<file path="config.mk">
export PLATFORM = asap7
export DESIGN_NAME = uart_rx_flat
export DESIGN_NICKNAME = d
export VERILOG_FILES = /design/src/rtl/uart_pkg.sv /design/src/rtl/uart_rx_if.sv /design/src/rtl/uart_rx_baud_gen.sv /design/src/rtl/uart_rx.sv /design/src/flat_wrapper.sv
export SDC_FILE = /design/constraint.sdc
export NUM_CORES = 1
export LEC_CHECK = 0
export BUFFER_PORTS_ARGS = -buffer_cell BUFx2_ASAP7_75t_R
export CAP_MARGIN = 10
export CORE_ASPECT_RATIO = 1.2
export CORE_MARGIN = 1.2
export CORE_UTILIZATION = 60
export CORNER = WC
export CTS_BUF_LIST = BUFx8_ASAP7_75t_R
export CTS_CLUSTER_DIAMETER = 15
export DETAILED_ROUTE_END_ITERATION = 10
export PLACE_DENSITY = 0.84
export RECOVER_POWER = 50
export SYNTH_ARGS = -nofsm -noshare
export SYNTH_HDL_FRONTEND = slang
export SYNTH_SLANG_ARGS = --single-unit
export TNS_END_PERCENT = 1
</file>
<file path="constraint.sdc">
# times in ps, capacitances in fF
create_clock -name clk -period 592 [get_ports clk]
set_input_delay 29.6 -clock clk [delete_from_list [all_inputs] [get_ports clk]]
set_output_delay 29.6 -clock clk [all_outputs]
set_load 2 [all_outputs]
</file>
<file path="src/rtl/uart_pkg.sv">
// rtl/uart_pkg.sv - shared encodings, receiver state enum and oversample divisor helper
package uart_pkg;

    localparam int unsigned OVERSAMPLE = 16;

    typedef enum logic [1:0] {
        BD_1200 = 2'b00,
        BD_2400 = 2'b01,
        BD_4800 = 2'b10,
        BD_9600 = 2'b11
    } bd_sel_e;

    typedef enum logic [1:0] {
        PRTY_NONE     = 2'b00,
        PRTY_ODD      = 2'b01,
        PRTY_EVEN     = 2'b10,
        PRTY_NONE_ALT = 2'b11
    } prty_sel_e;

    typedef enum logic [2:0] {
        IDLE,
        START,
        DATA,
        PARITY,
        STOP,
        BREAK_WAIT
    } rx_state_e;

    typedef struct packed {
        bd_sel_e   bd;
        prty_sel_e prty;
        logic      stop2;
        logic      dbit8;
    } rx_cfg_t;

    // Clocks per oversample tick: CLK / (16 x baud), baud = 1200 << bd.
    function automatic int unsigned os_divisor(input logic [1:0] bd, input int unsigned clk_hz);
        return clk_hz / (OVERSAMPLE * (32'd1200 << bd));
    endfunction

endpackage

</file>
<file path="src/rtl/uart_rx_if.sv">
// rtl/uart_rx_if.sv - serial line, frame configuration and received-word bundle for uart_rx
interface uart_rx_if;

    logic       data_in_Rx;
    logic [1:0] bd_sel;
    logic [1:0] prty_sel;
    logic       stop_sel;
    logic       data_bit_sel;

    logic [7:0] data_out;
    logic       data_valid;
    logic       parity_err;
    logic       frame_err;
    logic       busy;

    modport master (
        output data_in_Rx, bd_sel, prty_sel, stop_sel, data_bit_sel,
        input  data_out, data_valid, parity_err, frame_err, busy
    );

    modport slave (
        input  data_in_Rx, bd_sel, prty_sel, stop_sel, data_bit_sel,
        output data_out, data_valid, parity_err, frame_err, busy
    );

endinterface

</file>
<file path="src/rtl/uart_rx_baud_gen.sv">
// rtl/uart_rx_baud_gen.sv - oversample tick generator with selectable divisor and restart
module uart_rx_baud_gen
    import uart_pkg::*;
#(
    parameter int unsigned CLK_FREQ_HZ = 1_843_200
) (
    input  logic       clk,
    input  logic       rst,
    input  logic       restart_i,
    input  logic [1:0] bd_sel_i,
    output logic       tick_o
);

    localparam int unsigned MAX_DIV = os_divisor(2'b00, CLK_FREQ_HZ);
    localparam int CNT_W = (MAX_DIV > 1) ? $clog2(MAX_DIV) : 1;

    localparam logic [CNT_W-1:0] LAST_1200 = CNT_W'(os_divisor(2'b00, CLK_FREQ_HZ) - 1);
    localparam logic [CNT_W-1:0] LAST_2400 = CNT_W'(os_divisor(2'b01, CLK_FREQ_HZ) - 1);
    localparam logic [CNT_W-1:0] LAST_4800 = CNT_W'(os_divisor(2'b10, CLK_FREQ_HZ) - 1);
    localparam logic [CNT_W-1:0] LAST_9600 = CNT_W'(os_divisor(2'b11, CLK_FREQ_HZ) - 1);

    logic [CNT_W-1:0] cnt_q;
    logic [CNT_W-1:0] cnt_d;
    logic [CNT_W-1:0] last_cnt;

    always_comb begin
        last_cnt = LAST_1200;
        case (bd_sel_i)
            2'b00:   last_cnt = LAST_1200;
            2'b01:   last_cnt = LAST_2400;
            2'b10:   last_cnt = LAST_4800;
            default: last_cnt = LAST_9600;
        endcase
    end

    assign tick_o = (cnt_q == last_cnt);

    always_comb begin
        cnt_d = cnt_q + 1'b1;
        if (restart_i || tick_o) begin
            cnt_d = '0;
        end
    end

    always_ff @(posedge clk) begin
        if (!rst) begin
            cnt_q <= '0;
        end else begin
            cnt_q <= cnt_d;
        end
    end

endmodule

</file>
<file path="src/rtl/uart_rx.sv">
// rtl/uart_rx.sv - 16x oversampling UART receiver with parity, framing and break handling
module uart_rx
    import uart_pkg::*;
#(
    parameter int unsigned CLK_FREQ_HZ = 1_843_200,
    parameter int unsigned OVERSAMPLE  = 16
) (
    input  logic     clk,
    input  logic     rst,
    uart_rx_if.slave rx_if
);

    localparam int SMP_W = $clog2(OVERSAMPLE);
    localparam logic [SMP_W-1:0] SMP_MID  = SMP_W'(OVERSAMPLE / 2 - 1);
    localparam logic [SMP_W-1:0] SMP_LAST = SMP_W'(OVERSAMPLE - 1);

    logic [1:0]       sync_q;
    logic             rx_prev_q;
    rx_state_e        state_q;
    rx_cfg_t          cfg_q;
    logic [SMP_W-1:0] smp_q;
    logic [2:0]       bit_q;
    logic             stop_q;
    logic [7:0]       sh_q;
    logic             pe_q;
    logic             fe_q;
    logic [7:0]       data_out_q;
    logic             data_valid_q;
    logic             parity_err_q;
    logic             frame_err_q;
    logic             busy_q;

    logic       rx_s;
    logic       tick;
    logic       start_edge;
    logic       restart;
    logic       mid_bit;
    logic       parity_en;
    logic       exp_parity;
    logic       fe_now;
    logic [2:0] last_bit;
    logic [7:0] rx_word;
    rx_cfg_t    cfg_in;

    assign rx_s       = sync_q[1];
    assign start_edge = rx_prev_q & ~rx_s;
    assign restart    = (state_q == IDLE) && start_edge;
    assign mid_bit    = tick && (smp_q == SMP_MID);

    assign cfg_in = '{bd:    bd_sel_e'(rx_if.bd_sel),
                      prty:  prty_sel_e'(rx_if.prty_sel),
                      stop2: rx_if.stop_sel,
                      dbit8: rx_if.data_bit_sel};

    // 7-bit words land in sh_q[7:1] because bits shift in from the top.
    assign rx_word    = cfg_q.dbit8 ? sh_q : {1'b0, sh_q[7:1]};
    assign last_bit   = cfg_q.dbit8 ? 3'd7 : 3'd6;
    assign parity_en  = (cfg_q.prty == PRTY_ODD) || (cfg_q.prty == PRTY_EVEN);
    assign exp_parity = (^rx_word) ^ (cfg_q.prty == PRTY_ODD);
    assign fe_now     = fe_q | ~rx_s;

    uart_rx_baud_gen #(
        .CLK_FREQ_HZ (CLK_FREQ_HZ)
    ) u_baud_gen (
        .clk       (clk),
        .rst       (rst),
        .restart_i (restart),
        .bd_sel_i  (cfg_q.bd),
        .tick_o    (tick)
    );

    always_ff @(posedge clk) begin
        if (!rst) begin
            sync_q       <= 2'b11;
            rx_prev_q    <= 1'b1;
            state_q      <= IDLE;
            cfg_q        <= '0;
            smp_q        <= '0;
            bit_q        <= '0;
            stop_q       <= 1'b0;
            sh_q         <= '0;
            pe_q         <= 1'b0;
            fe_q         <= 1'b0;
            data_out_q   <= '0;
            data_valid_q <= 1'b0;
            parity_err_q <= 1'b0;
            frame_err_q  <= 1'b0;
            busy_q       <= 1'b0;
        end else begin
            sync_q       <= {sync_q[0], rx_if.data_in_Rx};
            rx_prev_q    <= rx_s;
            data_valid_q <= 1'b0;
            if (tick) begin
                smp_q <= (smp_q == SMP_LAST) ? '0 : smp_q + 1'b1;
            end

            case (state_q)
                IDLE: begin
                    if (start_edge) begin
                        state_q <= START;
                        busy_q  <= 1'b1;
                        cfg_q   <= cfg_in;
                        smp_q   <= '0;
                        bit_q   <= '0;
                        stop_q  <= 1'b0;
                        pe_q    <= 1'b0;
                        fe_q    <= 1'b0;
                    end
                end
                START: begin
                    if (mid_bit) begin
                        if (rx_s) begin
                            state_q <= IDLE;
                            busy_q  <= 1'b0;
                        end else begin
                            state_q <= DATA;
                        end
                    end
                end
                DATA: begin
                    if (mid_bit) begin
                        sh_q <= {rx_s, sh_q[7:1]};
                        if (bit_q == last_bit) begin
                            state_q <= parity_en ? PARITY : STOP;
                        end else begin
                            bit_q <= bit_q + 3'd1;
                        end
                    end
                end
                PARITY: begin
                    if (mid_bit) begin
                        pe_q    <= (rx_s != exp_parity);
                        state_q <= STOP;
                    end
                end
                STOP: begin
                    if (mid_bit) begin
                        if (cfg_q.stop2 && !stop_q) begin
                            stop_q <= 1'b1;
                            fe_q   <= fe_now;
                        end else begin
                            data_out_q   <= rx_word;
                            data_valid_q <= 1'b1;
                            parity_err_q <= pe_q;
                            frame_err_q  <= fe_now;
                            // A low line at a failed stop is a break: hold off until it releases.
                            if (fe_now && !rx_s) begin
                                state_q <= BREAK_WAIT;
                            end else begin
                                state_q <= IDLE;
                                busy_q  <= 1'b0;
                            end
                        end
                    end
                end
                BREAK_WAIT: begin
                    if (rx_s) begin
                        state_q <= IDLE;
                        busy_q  <= 1'b0;
                    end
                end
                default: begin
                    state_q <= IDLE;
                    busy_q  <= 1'b0;
                end
            endcase
        end
    end

    assign rx_if.data_out   = data_out_q;
    assign rx_if.data_valid = data_valid_q;
    assign rx_if.parity_err = parity_err_q;
    assign rx_if.frame_err  = frame_err_q;
    assign rx_if.busy       = busy_q;

endmodule

</file>
<file path="src/flat_wrapper.sv">
// flat-port wrapper written by rule: the top's interface ports become plain ports
module uart_rx_flat import uart_pkg::*;
#(
    parameter int unsigned CLK_FREQ_HZ = 1_843_200,
    parameter int unsigned OVERSAMPLE  = 16
)
  (clk, rst, rx_if_data_in_Rx, rx_if_bd_sel, rx_if_prty_sel, rx_if_stop_sel, rx_if_data_bit_sel, rx_if_data_out, rx_if_data_valid, rx_if_parity_err, rx_if_frame_err, rx_if_busy);
  uart_rx_if rx_if_i ();
  input  logic clk;
  input  logic rst;
  input wire logic [$bits(rx_if_i.data_in_Rx)-1:0] rx_if_data_in_Rx;
  input wire logic [$bits(rx_if_i.bd_sel)-1:0] rx_if_bd_sel;
  input wire logic [$bits(rx_if_i.prty_sel)-1:0] rx_if_prty_sel;
  input wire logic [$bits(rx_if_i.stop_sel)-1:0] rx_if_stop_sel;
  input wire logic [$bits(rx_if_i.data_bit_sel)-1:0] rx_if_data_bit_sel;
  output wire logic [$bits(rx_if_i.data_out)-1:0] rx_if_data_out;
  output wire logic [$bits(rx_if_i.data_valid)-1:0] rx_if_data_valid;
  output wire logic [$bits(rx_if_i.parity_err)-1:0] rx_if_parity_err;
  output wire logic [$bits(rx_if_i.frame_err)-1:0] rx_if_frame_err;
  output wire logic [$bits(rx_if_i.busy)-1:0] rx_if_busy;
  assign rx_if_i.data_in_Rx = rx_if_data_in_Rx;
  assign rx_if_i.bd_sel = rx_if_bd_sel;
  assign rx_if_i.prty_sel = rx_if_prty_sel;
  assign rx_if_i.stop_sel = rx_if_stop_sel;
  assign rx_if_i.data_bit_sel = rx_if_data_bit_sel;
  assign rx_if_data_out = rx_if_i.data_out;
  assign rx_if_data_valid = rx_if_i.data_valid;
  assign rx_if_parity_err = rx_if_i.parity_err;
  assign rx_if_frame_err = rx_if_i.frame_err;
  assign rx_if_busy = rx_if_i.busy;
  uart_rx #(.CLK_FREQ_HZ(CLK_FREQ_HZ), .OVERSAMPLE(OVERSAMPLE)) u_core (.clk(clk), .rst(rst), .rx_if(rx_if_i));
endmodule
</file>
After elaboration in Yosys (flattened, before gate mapping)
Index checks and enable logic that the tools add are counted.
{"block": "totals", "word_cells": 119, "ff_bits": 49, "input_bits": 9, "out_inout_bits": 12}
{"block": "classes", "n_mux": 40, "add_sub_neg": 3, "eq_ne": 25, "reduce_logical": 25, "n_bitwise": 7}
{"op": "$mux 3", "count": 13}
{"op": "$pmux 7 s3", "count": 1}
{"op": "$pmux 3 s6", "count": 1}
{"op": "$mux 4", "count": 4}
{"op": "$ne 2x1->1 const B", "count": 8}
{"op": "$mux 1", "count": 14}
{"op": "$reduce_and 3->1", "count": 3}
{"op": "$mux 8", "count": 1}
{"op": "$reduce_and 4->1", "count": 2}
{"op": "$reduce_and 8->1", "count": 1}
{"op": "$reduce_xor 8->1", "count": 1}
{"op": "$add 7x1->7 const B", "count": 1}
{"op": "$eq 7x7->1", "count": 1}
{"op": "$eq 3x2->1 const B", "count": 2}
{"op": "$eq 3x3->1 const B", "count": 2}
{"op": "$ne 2x2->1 const B", "count": 3}
{"op": "$pmux 1 s2", "count": 3}
{"op": "$pmux 3 s2", "count": 1}
{"op": "$reduce_and 6->1", "count": 1}
{"op": "$reduce_bool 2->1", "count": 3}
{"op": "$pmux 1 s5", "count": 1}
{"op": "$add 4x1->4 const B", "count": 1}
{"op": "$eq 2x1->1 const B", "count": 2}
{"op": "$eq 2x2->1 const B", "count": 2}
{"op": "other kinds (18)", "count": 28}

Logic depth before layout (Yosys ltp)
Gate-level depths: netlist of run 1.
{"block": "depth", "word_depth": 7, "mapped_depth": 10, "depth_no_buf": 7}

Cells and area by module
From an unflattened synthesis of run 1, not the netlist that was laid out.
{"block": "hier_totals", "hier_cells": 322, "hier_area_um2": 40.328}
{"mod": "uart_rx", "seq_area_each_um2": 12.247, "cells_each": 277, "n_inst": 1, "area_each_um2": 34.555}
{"mod": "uart_rx_baud_gen", "seq_area_each_um2": 2.041, "cells_each": 45, "n_inst": 1, "area_each_um2": 5.774}

Worst setup path before layout of run 1
Ideal clock, no wire load.
{"block": "synth_path", "path_type": "reg2reg", "from": "register u_core.u_baud_gen.cnt_q[3]", "to": "register u_core.data_out_q[7], in the netlist u_core.rx_if.data_out[7]", "setup_slack_ps": 136.9, "t_arrival_ps": 426.7, "synth_period_minus_slack_ps": 455.1, "path_buffers": 2, "path_stages_with_launch": 10, "t_required_ps": 563.6, "setup_time_ps": 28.4, "path_cell_list": "DFFHQNx1 > INVx2 > AND4x1 > AO22x2 > AND3x1 > BUFx6f > AND3x4 > BUFx4f > AND3x1 > OA21x2"}
{"block": "synth_between", "elab_chain_cells": 3}
{"item": "start, declared", "line_no": "uart_rx_baud_gen.sv:22", "source": "logic [CNT_W-1:0] cnt_q;"}
{"item": "start signal, assigned", "line_no": "uart_rx_baud_gen.sv:49", "source": "cnt_q <= cnt_d;"}
{"item": "$eq 7x7->1", "line_no": "uart_rx_baud_gen.sv:36", "source": "assign tick_o = (cnt_q == last_cnt);"}
{"item": "$logic_and 1x1->1", "line_no": "uart_rx.sv:48", "source": "assign mid_bit = tick && (smp_q == SMP_MID);"}
{"item": "$reduce_and 3->1 (no line)"}
{"item": "end signal, assigned", "line_no": "uart_rx.sv:142", "source": "data_out_q <= rx_word;"}
{"item": "end, declared", "line_no": "uart_rx.sv:27", "source": "logic [7:0] data_out_q;"}
No other way between the ends.
A chain may end at the register's enable or synchronous reset.

Final worst setup path of run 1
{"block": "layout_path", "from": "register u_core.u_baud_gen.cnt_q[3]", "to": "register u_core.sh_q[0]"}
{"block": "layout_between", "elab_chain_cells": 3}
{"item": "$eq 7x7->1", "line_no": "uart_rx_baud_gen.sv:36"}
{"item": "$logic_and 1x1->1", "line_no": "uart_rx.sv:48"}
{"item": "$reduce_and 2->1 (no line)"}
{"item": "end signal, assigned", "line_no": "uart_rx.sv:122", "source": "sh_q <= {rx_s, sh_q[7:1]};"}
{"item": "end, declared", "line_no": "uart_rx.sv:24", "source": "logic [7:0] sh_q;"}
No other way between the ends.

==> impl_metrics.toml, run 1 <==
[placement]
postPlaceCellArea_sq_um = 38.51
port_buffers = 20
place_congestion = 0.5334
hpwl_um = 424.4

[sta]
skew_ps = 4.020
finalSetupTns_ps = 0
worst_slew_pin_slew_ps = 220.8
period_share_pct = 83.70
min_period_ps = 495.5
rsz0062_at_grt = "false"
maxSlewViolCount = 0
max_slew_margin_pct = 30.99
hold_ws_ps = 8.324
hold_violations = 0
fmax_mhz = 2018
setup_viol = 0

[hold_path]
hold_path_startpoint = "rx_if_prty_sel[0]"
hold_path_class = "primary input to flop"
hold_path_depth = 2
hold_end = "u_core.cfg_q[2]$_SDFFE_PN0P_"

[critical_path]
reg2reg_depth = 8
cp.required_ps = 642
r2r_end = "u_core.sh_q[0]$_SDFFE_PN0P_"
r2r_setup_slack_ps = 96
cp.arrival_ps = 546
rr_startpoint = "u_core.u_baud_gen.cnt_q[3]$_SDFF_PP0_"
cp_max_fo = 15
critPathKind = "flop to flop"
start_kind = "flop"
cp-end-kind = "flop"

[drt]
wl_m3_um = 316
dr_wl_m4_um = 36
postRouteAntennaNets = 0
drtIter0Drc = 47
vias = 2373
post_drt_wl_per_cell_um = 1.575
drt_drc_violations_left = 0
viasPerCell = 6.555
routed_wl_um = 570
wl_m2_um = 203
dr.pass1.iters = 3

[clocking]
post_cts.repair.setup_buffers = 0
numClockSinks = 49
clkLatencyLatePin_ps = 70
h-tree-depth = 2
root_buffer = "BUFx8"
ctsHoldBuffers = 1
clock_path_buffers = 2
cts_resized = 0
path_clk_slew_ps = 27
cts_tree = "done"
numCtsBuffers = 5

[synth]
async_reset_ff_share_pct = 0
ys_seq_area_share_pct = 37.59
post-synth-top-count-cell = "DFFHQNx1"
ys_top_cells_by_count = "DFFHQNx1, INVx1, OA211x2"
synth_nets = 310
syn_inst = 301
postSynthAreaPerCell_sq_um = 0.1263
synth_cell_type_count = 30
synth_area_sq_um = 38.01
yosys.area.top_type = "DFFHQNx1"
synthTopCellsByArea = "DFFHQNx1, OA211x2, NAND2x1"
ys.flop_type = "DFFHQNx1"
yosys_register_bits = 49
yosysWarnings = 1
netlist.area_leader.share_pct = 37.59

[floorplanning]
die_h_um = 11.12
die_area_sq_um = 107.5
core_area_sq_um = 60.11
rows = 31
initial_core_util_pct = 63.23
die_w_um = 9.665
ioPinCount = 21

[final_layout]
drive_above_1_share_pct = 33.67
antenna_cells = 0
nNetsFinal = 308
area_delta_synth_final_pct = 4.296
fill_cells = 335
final_cell_area_sq_um = 39.64

[global_route]
grt_usage_pct = 6.773
overflow = 0
grt_start_max_net_pins = 46
grt_pass1_vias = 2270
grt_pass1_wl_um = 942

[power]
seqPwrFrac_pct = 43.3
switchingPower_uw = 74.16
pwr-share-clk_pct = 22.0
leakage_nw = 510.1
p_sw_share_pct = 33.00
total_power_uw = 224.7
p_int_uw = 150.1
peakVddDrop_v = 0.001781
cellPowerDensity_mw_per_mm2 = 5669
power_frac_comb_pct = 34.7

[run]
drv_cap = 0

[outcome]
status = "complete, no violations"
how the worst max path moves through the flow:
stage / startpoint / endpoint / slack, ps
finish: u_core.u_baud_gen.cnt_q[3]$_SDFF_PP0_ / u_core.sh_q[0]$_SDFFE_PN0P_ / 96
global route: u_core.u_baud_gen.cnt_q[3]$_SDFF_PP0_ / u_core.sh_q[0]$_SDFFE_PN0P_ / 76
CTS: u_core.u_baud_gen.cnt_q[3]$_SDFF_PP0_ / u_core.sh_q[0]$_SDFFE_PN0P_ / 112
detailed placement: u_core.u_baud_gen.cnt_q[3]$_SDFF_PP0_ / u_core.sh_q[0]$_SDFFE_PN0P_ / 112
global placement: u_core.u_baud_gen.cnt_q[3]$_SDFF_PP0_ / u_core.sh_q[0]$_SDFFE_PN0P_ / 116
floorplan: u_core.u_baud_gen.cnt_q[3]$_SDFF_PP0_ / u_core.rx_if.data_out[7]$_SDFFE_PN0P_ / 137
cells in the final DEF, fill, tap and decap left out, drive strengths merged, types with 4 or more instances in the layout:
| cell type | Yosys | final |
|---|---|---|
| AO21 | 16 | 16 |
| DFFHQN | 49 | 49 |
| OR3 | 6 | 6 |
| OA211 | 27 | 27 |
| AOI21 | 4 | 4 |
| NOR2 | 13 | 13 |
| AND2 | 5 | 5 |
| BUF | 36 | 32 |
| AND3 | 22 | 22 |
| OR2 | 4 | 4 |
| AND4 | 7 | 7 |
| OAI21 | 10 | 10 |
| NAND2 | 26 | 26 |
| OA21 | 10 | 10 |
| XOR2 | 6 | 6 |
| INV | 38 | 41 |
| XNOR2 | 11 | 11 |
flip-flops by register name, summed over array words and instances, names as in the netlist, 2 cells and up:
signal / cells
u_core.sync_q: 2
u_core.u_baud_gen.cnt_q: 7
u_core.rx_if.data_out: 8
u_core.state_q: 3
u_core.smp_q: 4
u_core.sh_q: 8
u_core.cfg_q: 6
u_core.bit_q: 3
per-layer routing:
layer	global-route usage [%]	vias up	share of wire, %
M1	-	987	-
M2	12.47	1277	36
M3	15.84	92	55
M4	2.267	17	6.3
M5	1.837	0	2.3
M6	0	0	0
M7	0	-	0
worst max-delay path, cell delays in order, from the launching register on:
cell      delay, ps
DFFHQNx1        115
INVx2            20
AND4x1           41
AO22x1           51
AND3x1           52
BUFx2            64
NAND2x1          57
NAND2x1          29
OA211x2          42
logic make-up (layout without fill, tap and decap cells):
logic type | after synthesis | in the layout | share of synthesized area, %
and+or+nand+nor | 88 | 88 | 21.25
xor gates and xnor gates | 17 | 17 | 7.173
buffers and inverters | 74 | 73 | 12.89
DFF | 49 | 49 | 37.59
AOI/OAI and AO/OA | 73 | 73 | 21.10
metrics by stage:
stage | worst slack (ps) | util [%] | std cells
final | 96.48 | 65.95 | 362
after global routing | 76.02 | 65.95 | 362
after CTS | 112.4 | 65.97 | 362
after detailed placement | 111.6 | 64.06 | 353
after global placement | 115.8 | 64.06 | 353
after floorplan | 136.9 | - | 301
area by class of cell:
class,instances,area [sq um],area share (%)
clock buffers,5,0.8748,2.207
clock inverters,3,0.2041,0.5149
inverters,38,1.691,4.266
multi-input cells,178,18.81,47.44
flip-flops and latches,49,14.29,36.04
well taps,62,1.808,4.561
repair buffers,27,1.968,4.965
power groups by stage:
stage	Combinational (mW)	Clock [mW]	Sequential (mW)
global route	0.0821	0.0519	0.0979
detailed placement	0.0776	0	0.100
global placement	0.0767	0	0.100
CTS	0.0780	0.0499	0.0973
finish	0.0780	0.0495	0.0972
floorplan	0.0810	0	0.0978
Note: power is estimated with default switching activity, not from simulation.
==> run 2: changes to the inputs <==
CORE_UTILIZATION = 56   (was 60)
PLACE_DENSITY = 0.83   (was 0.84)
clock period = 412 ps   (was 592 ps; I/O delays follow)
==> run 2 against run 1 <==
  * Routed wire length increased by 9.5%
  * First-iteration DRC count increased by 47%
  * Power increased by 54%
  * Critical path depth decreased by 2
  * Global-route usage about the same
  * Largest power group unchanged
==> impl_metrics.toml, run 2 (same netlist as run 1, synthesis figures left out) <==
[outcome]
status = "complete, no violations"

[clocking]
numClockSinks = 49
h-tree-depth = 2
numCtsBuffers = 5
root_buffer = "BUFx8"
cts_tree = "done"
clkLatencyLatePin_ps = 70
clock_path_buffers = 2
path_clk_slew_ps = 26

[final_layout]
fill_cells = 339
final_util_pct = 67.98
drive_above_1_share_pct = 42.82
final_common_cell = "BUFx2"
multi_input_area_sq_um = 19.27
finalNonFillerCells = 405
final_cell_mix = "BUFx2, DFFHQNx1, INVx1"
regArea_sq_um = 14.29
antenna_cells = 0
nNetsFinal = 349
area_delta_synth_final_pct = 15.15
final_cell_area_sq_um = 43.77

[floorplanning]
die_w_um = 9.920
ioPinCount = 21
initial_core_util_pct = 59.04
die_area_sq_um = 113.3
core_area_sq_um = 64.39
rows = 32
die_h_um = 11.42

[power]
power_frac_comb_pct = 38.7
peakVddDrop_v = 0.002222
cellPowerDensity_mw_per_mm2 = 7882
p_sw_share_pct = 32.30
seqPwrFrac_pct = 39.5
p_int_uw = 232.9
leakage_nw = 610.2
pwr-share-clk_pct = 21.9
switchingPower_uw = 111.4

[critical_path]
cp-end-kind = "flop"
slowest_delay_ps = 97
cp.arrival_ps = 459
cp_max_fo = 3
worstPathCellList = "XOR2x2, XNOR2x2, XNOR2x2, XNOR2x2, AND5x1, AO21x1"
critPathKind = "flop to flop"
slowest_stage = "DFFHQNx1"
start_kind = "flop"
cpMostUsedCell = "XNOR2x2"
cp.required_ps = 466

[sta]
max_slew_margin_pct = 55.83
setup_ws_ps = 6.585
min_period_ps = 405.4
maxSlewViolCount = 0
period_share_pct = 98.40
hold_violations = 0
fmax_mhz = 2467
rsz0062_at_grt = "true"
finalSetupTns_ps = 0
skew_ps = 4.632
setup_viol = 0
worst_slew_pin_slew_ps = 141.4

[drt]
vias = 2575
viasPerCell = 6.358
routed_wl_um = 624
dr.pass1.iters = 3
postRouteAntennaNets = 0
drtIter0Drc = 69
drt_drc_violations_left = 0
post_drt_wl_per_cell_um = 1.541

[global_route]
top_usage_layer = "M3"
grt_pass1_vias = 2375
grt_pass1_wl_um = 1028
grt_start_max_net_pins = 26
use_m2_pct = 13.57
overflow = 0
grt_use_m3_pct = 15.25
grt_usage_pct = 6.785
grt_util_m4_pct = 1.814

[hold_path]
hold_path_class = "primary input to flop"

[run]
drv_cap = 0

[placement]
hpwl_um = 465.5
postPlaceCellArea_sq_um = 41.31
place_congestion = 0.5010
post-place-ws_ps = -16.96
placedCellCount = 388
port_buffers = 20
[run 2: changes by cell type in the layout (fill, tap and decap cells not counted), sizes merged]
cell  previous run  this run
BUF             32        73
AND3            22        23
INV             41        40
[run 2: power groups by stage]
stage	logic [mW]	clock network (mW)	registers, mW
after floorplan	0.116	0	0.140
after global placement	0.128	0	0.140
after detailed placement	0.129	0	0.140
after CTS	0.131	0.0761	0.136
after global routing	0.140	0.0793	0.137
final	0.133	0.0754	0.136
[run 2: repair_timing]
action / 4_1_cts / 5_1_grt
setup endpoints to repair: 25 / 25
hold buffers: 4 / 2
pin swaps: 1 / 6
hold endpoints to repair: 4 / 2
setup buffers: 0 / 2
gates resized for setup: 5 / 12
cloned: 0 / 1
[run 2: final timing paths]
path	from	end	slack, ps	cells past startpoint
setup / recovery	u_core.sync_q[1]$_SDFF_PN1_	u_core.pe_q$_SDFFE_PN0P_	7	6
hold / removal	rx_if_stop_sel	u_core.cfg_q[1]$_SDFFE_PN0P_	2	2
setup reg to reg	u_core.sync_q[1]$_SDFF_PN1_	u_core.pe_q$_SDFFE_PN0P_	7	6
hold reg to reg	u_core.sync_q[0]$_SDFF_PN1_	u_core.sync_q[1]$_SDFF_PN1_	64	1
[run 2: worst max-delay path, delay by kind of cell (launching register included)]
family	cells	cell delay, ps
xor gates and xnor gates	4	203
DFF	1	97
and+or+nand+nor	1	62
AOI/OAI and AO/OA	1	27
[run 2: layer usage]
| layer | vias to the layer above | part of all wire, % | wire (um) |
|---|---|---|---|
| M1 | 1071 | - | - |
| M2 | 1384 | 36 | 226 |
| M3 | 104 | 55 | 345 |
| M4 | 16 | 6.1 | 38 |
| M5 | 0 | 2.1 | 13 |
| M6 | 0 | 0 | 0 |
| M7 | - | 0 | 0 |
[run 2: layout make-up]
type	count	area share, %
multi-input combinational	179	44.04
sequential	49	32.64
timing repair buffer	67	12.52
tap	64	4.264
inverter	38	3.864
clock buffer	6	2.398
clock inverter	2	0.2665
[run 2: per-stage QoR]
stage	hold WS, ps	power [mW]
4_1_cts	0.5902	0.3429
5_1_grt	0.7525	0.3557
6_report	1.734	0.3450
2_1_floorplan	36.96	0.2567
3_3_place_gp	61.94	0.2677
3_5_place_dp	62.19	0.2694
==> run 3: changes to the inputs <==
CORE_MARGIN = 1   (was 1.2)
==> run 3 against run 2 <==
  * Clock-buffer cell count unchanged
  * Final cell count up 2.2%
  * Critical endpoint unchanged
  * Largest power group unchanged
  * Power up 0.46%
  * Core utilization down 1.7 points
  * Clock power about the same
  * Largest cell class unchanged
==> impl_metrics.toml, run 3 (same netlist as run 1, synthesis figures left out) <==
[drt]
postRouteAntennaNets = 0
dr.pass1.iters = 4
drt_drc_violations_left = 0
post_drt_wl_per_cell_um = 1.473
wl_m3_um = 332
viasPerCell = 6.256
dr_wl_m4_um = 43
routed_wl_um = 610
drtIter0Drc = 35
vias = 2590
wl_m2_um = 216

[outcome]
status = "complete, no violations"

[final_layout]
nNetsFinal = 356
fill_cells = 320
area_delta_synth_final_pct = 15.77
final_cell_mix = "BUFx2, DFFHQNx1, INVx1"
final_common_cell = "BUFx2"
final_util_pct = 66.27
antenna_cells = 0
drive_above_1_share_pct = 44.25

[global_route]
grt_start_max_net_pins = 24
top_usage_layer = "M3"
grt_use_m3_pct = 16.78
grt_pass1_wl_um = 1004
overflow = 0
grt_usage_pct = 7.340
grt_util_m4_pct = 2.057
use_m2_pct = 14.08
grt_pass1_vias = 2458

[floorplanning]
ioPinCount = 21
die_w_um = 9.520
initial_core_util_pct = 57.25
die_area_sq_um = 104.9
die_h_um = 11.02
core_area_sq_um = 66.40
rows = 33

[sta]
setup_ws_ps = 2.976
rsz0062_at_grt = "true"
worst_slew_pin_slew_ps = 141.3
hold_violations = 0
max_slew_margin_pct = 55.85
maxSlewViolCount = 0
period_share_pct = 99.28
skew_ps = 3.385
hold_ws_ps = 1.258
min_period_ps = 409.0
fmax_mhz = 2445
setup_viol = 0

[clocking]
clock_path_buffers = 2
path_clk_slew_ps = 26
h-tree-depth = 2
numCtsBuffers = 5
clkLatencyLatePin_ps = 69
cts_tree = "done"
root_buffer = "BUFx8"
numClockSinks = 49

[power]
peakVddDrop_v = 0.002842
cellPowerDensity_mw_per_mm2 = 7876
leakage_nw = 612.5

[critical_path]
cpMostUsedCell = "XNOR2x2"
worstPathCellList = "BUFx3, NAND2x1, OA21x2, XNOR2x2, XNOR2x2, AND5x1, AO21x1"
cp-end-kind = "flop"
slowest_delay_ps = 103
start_kind = "flop"
cp.arrival_ps = 461
cp.required_ps = 464
critPathKind = "flop to flop"
cp_max_fo = 4
slowest_stage = "DFFHQNx1"

[hold_path]
hold_path_class = "primary input to flop"

[placement]
port_buffers = 20
post-place-ws_ps = -23.28
hpwl_um = 451.1
place_congestion = 0.5071

[run]
drv_cap = 0
[run 3: cell types whose count changed in the layout (fill, tap and decap cells not counted)]
cell    previous run  this run
BUFx2             54        65
AND3x2             1         2
BUFx4f             2         0
AND3x4             3         2
BUFx3              5         6
BUFx6f             6         4
AND3x1            19        18
[run 3: timing repair]
item,4_1_cts,5_1_grt
hold buffers,1,3
resized for setup,6,9
endpoints found under the hold margin,1,3
setup endpoints to repair,27,21
setup buffers,3,1
pin swaps,4,8
[run 3: worst paths after layout]
| path | cells after the start | endpoint | start | slack (ps) |
|---|---|---|---|---|
| setup / recovery | 7 | u_core.pe_q$_SDFFE_PN0P_ | u_core.cfg_q[0]$_SDFFE_PN0P_ | 3 |
| hold / removal | 2 | u_core.cfg_q[4]$_SDFFE_PN0P_ | rx_if_bd_sel[0] | 1 |
| setup reg to reg | 7 | u_core.pe_q$_SDFFE_PN0P_ | u_core.cfg_q[0]$_SDFFE_PN0P_ | 3 |
| hold reg to reg | 1 | u_core.sync_q[1]$_SDFF_PN1_ | u_core.sync_q[0]$_SDFF_PN1_ | 67 |
[run 3: report_power, final]
part / total (mW) / switching, mW / leakage [nW] / internal, mW
Combinational: 0.134 / 0.0683 / 463 / 0.0655
Clock: 0.0756 / 0.0356 / 21.2 / 0.0399
Sequential: 0.137 / 0.00729 / 128 / 0.129
[run 3: routing by layer]
metal / vias to the layer above / share of wire [%]
M7: - / 0
M6: 0 / 0
M5: 0 / 3.0
M4: 21 / 7.0
M3: 105 / 54
M2: 1381 / 35
M1: 1083 / -
[run 3: per-stage QoR]
stage	power [mW]	TNS, ps	instance area [sq um]	std cells
2_1_floorplan	0.2567	-531.6	38.04	301
3_3_place_gp	0.2684	-95.25	41.74	398
3_5_place_dp	0.2699	-240.5	41.74	398
4_1_cts	0.3432	-0.8625	43.46	410
5_1_grt	0.3560	-29.60	44.00	414
6_report	0.3466	0	44.00	414
[run 3: area by class of cell]
type                            instances  area [sq um]  share of cell area (%)
Multi-Input combinational cell        178         19.09                   43.37
Sequential cell                        49         14.29                   32.47
Inverter                               38         1.691                   3.844
Clock buffer                            6         1.050                   2.386
Clock inverter                          2        0.1166                  0.2651
Timing Repair Buffer                   75         5.847                   13.29
Tap cell                               66         1.925                   4.374
[run 3: critical path, delay by kind of cell (launching register included)]
family,cells,cell delay (ps)
DFF,1,103
AOI/OAI and AO/OA,2,63
and+or+nand+nor,2,81
buffers and inverters,1,44
xor gates and xnor gates,2,99
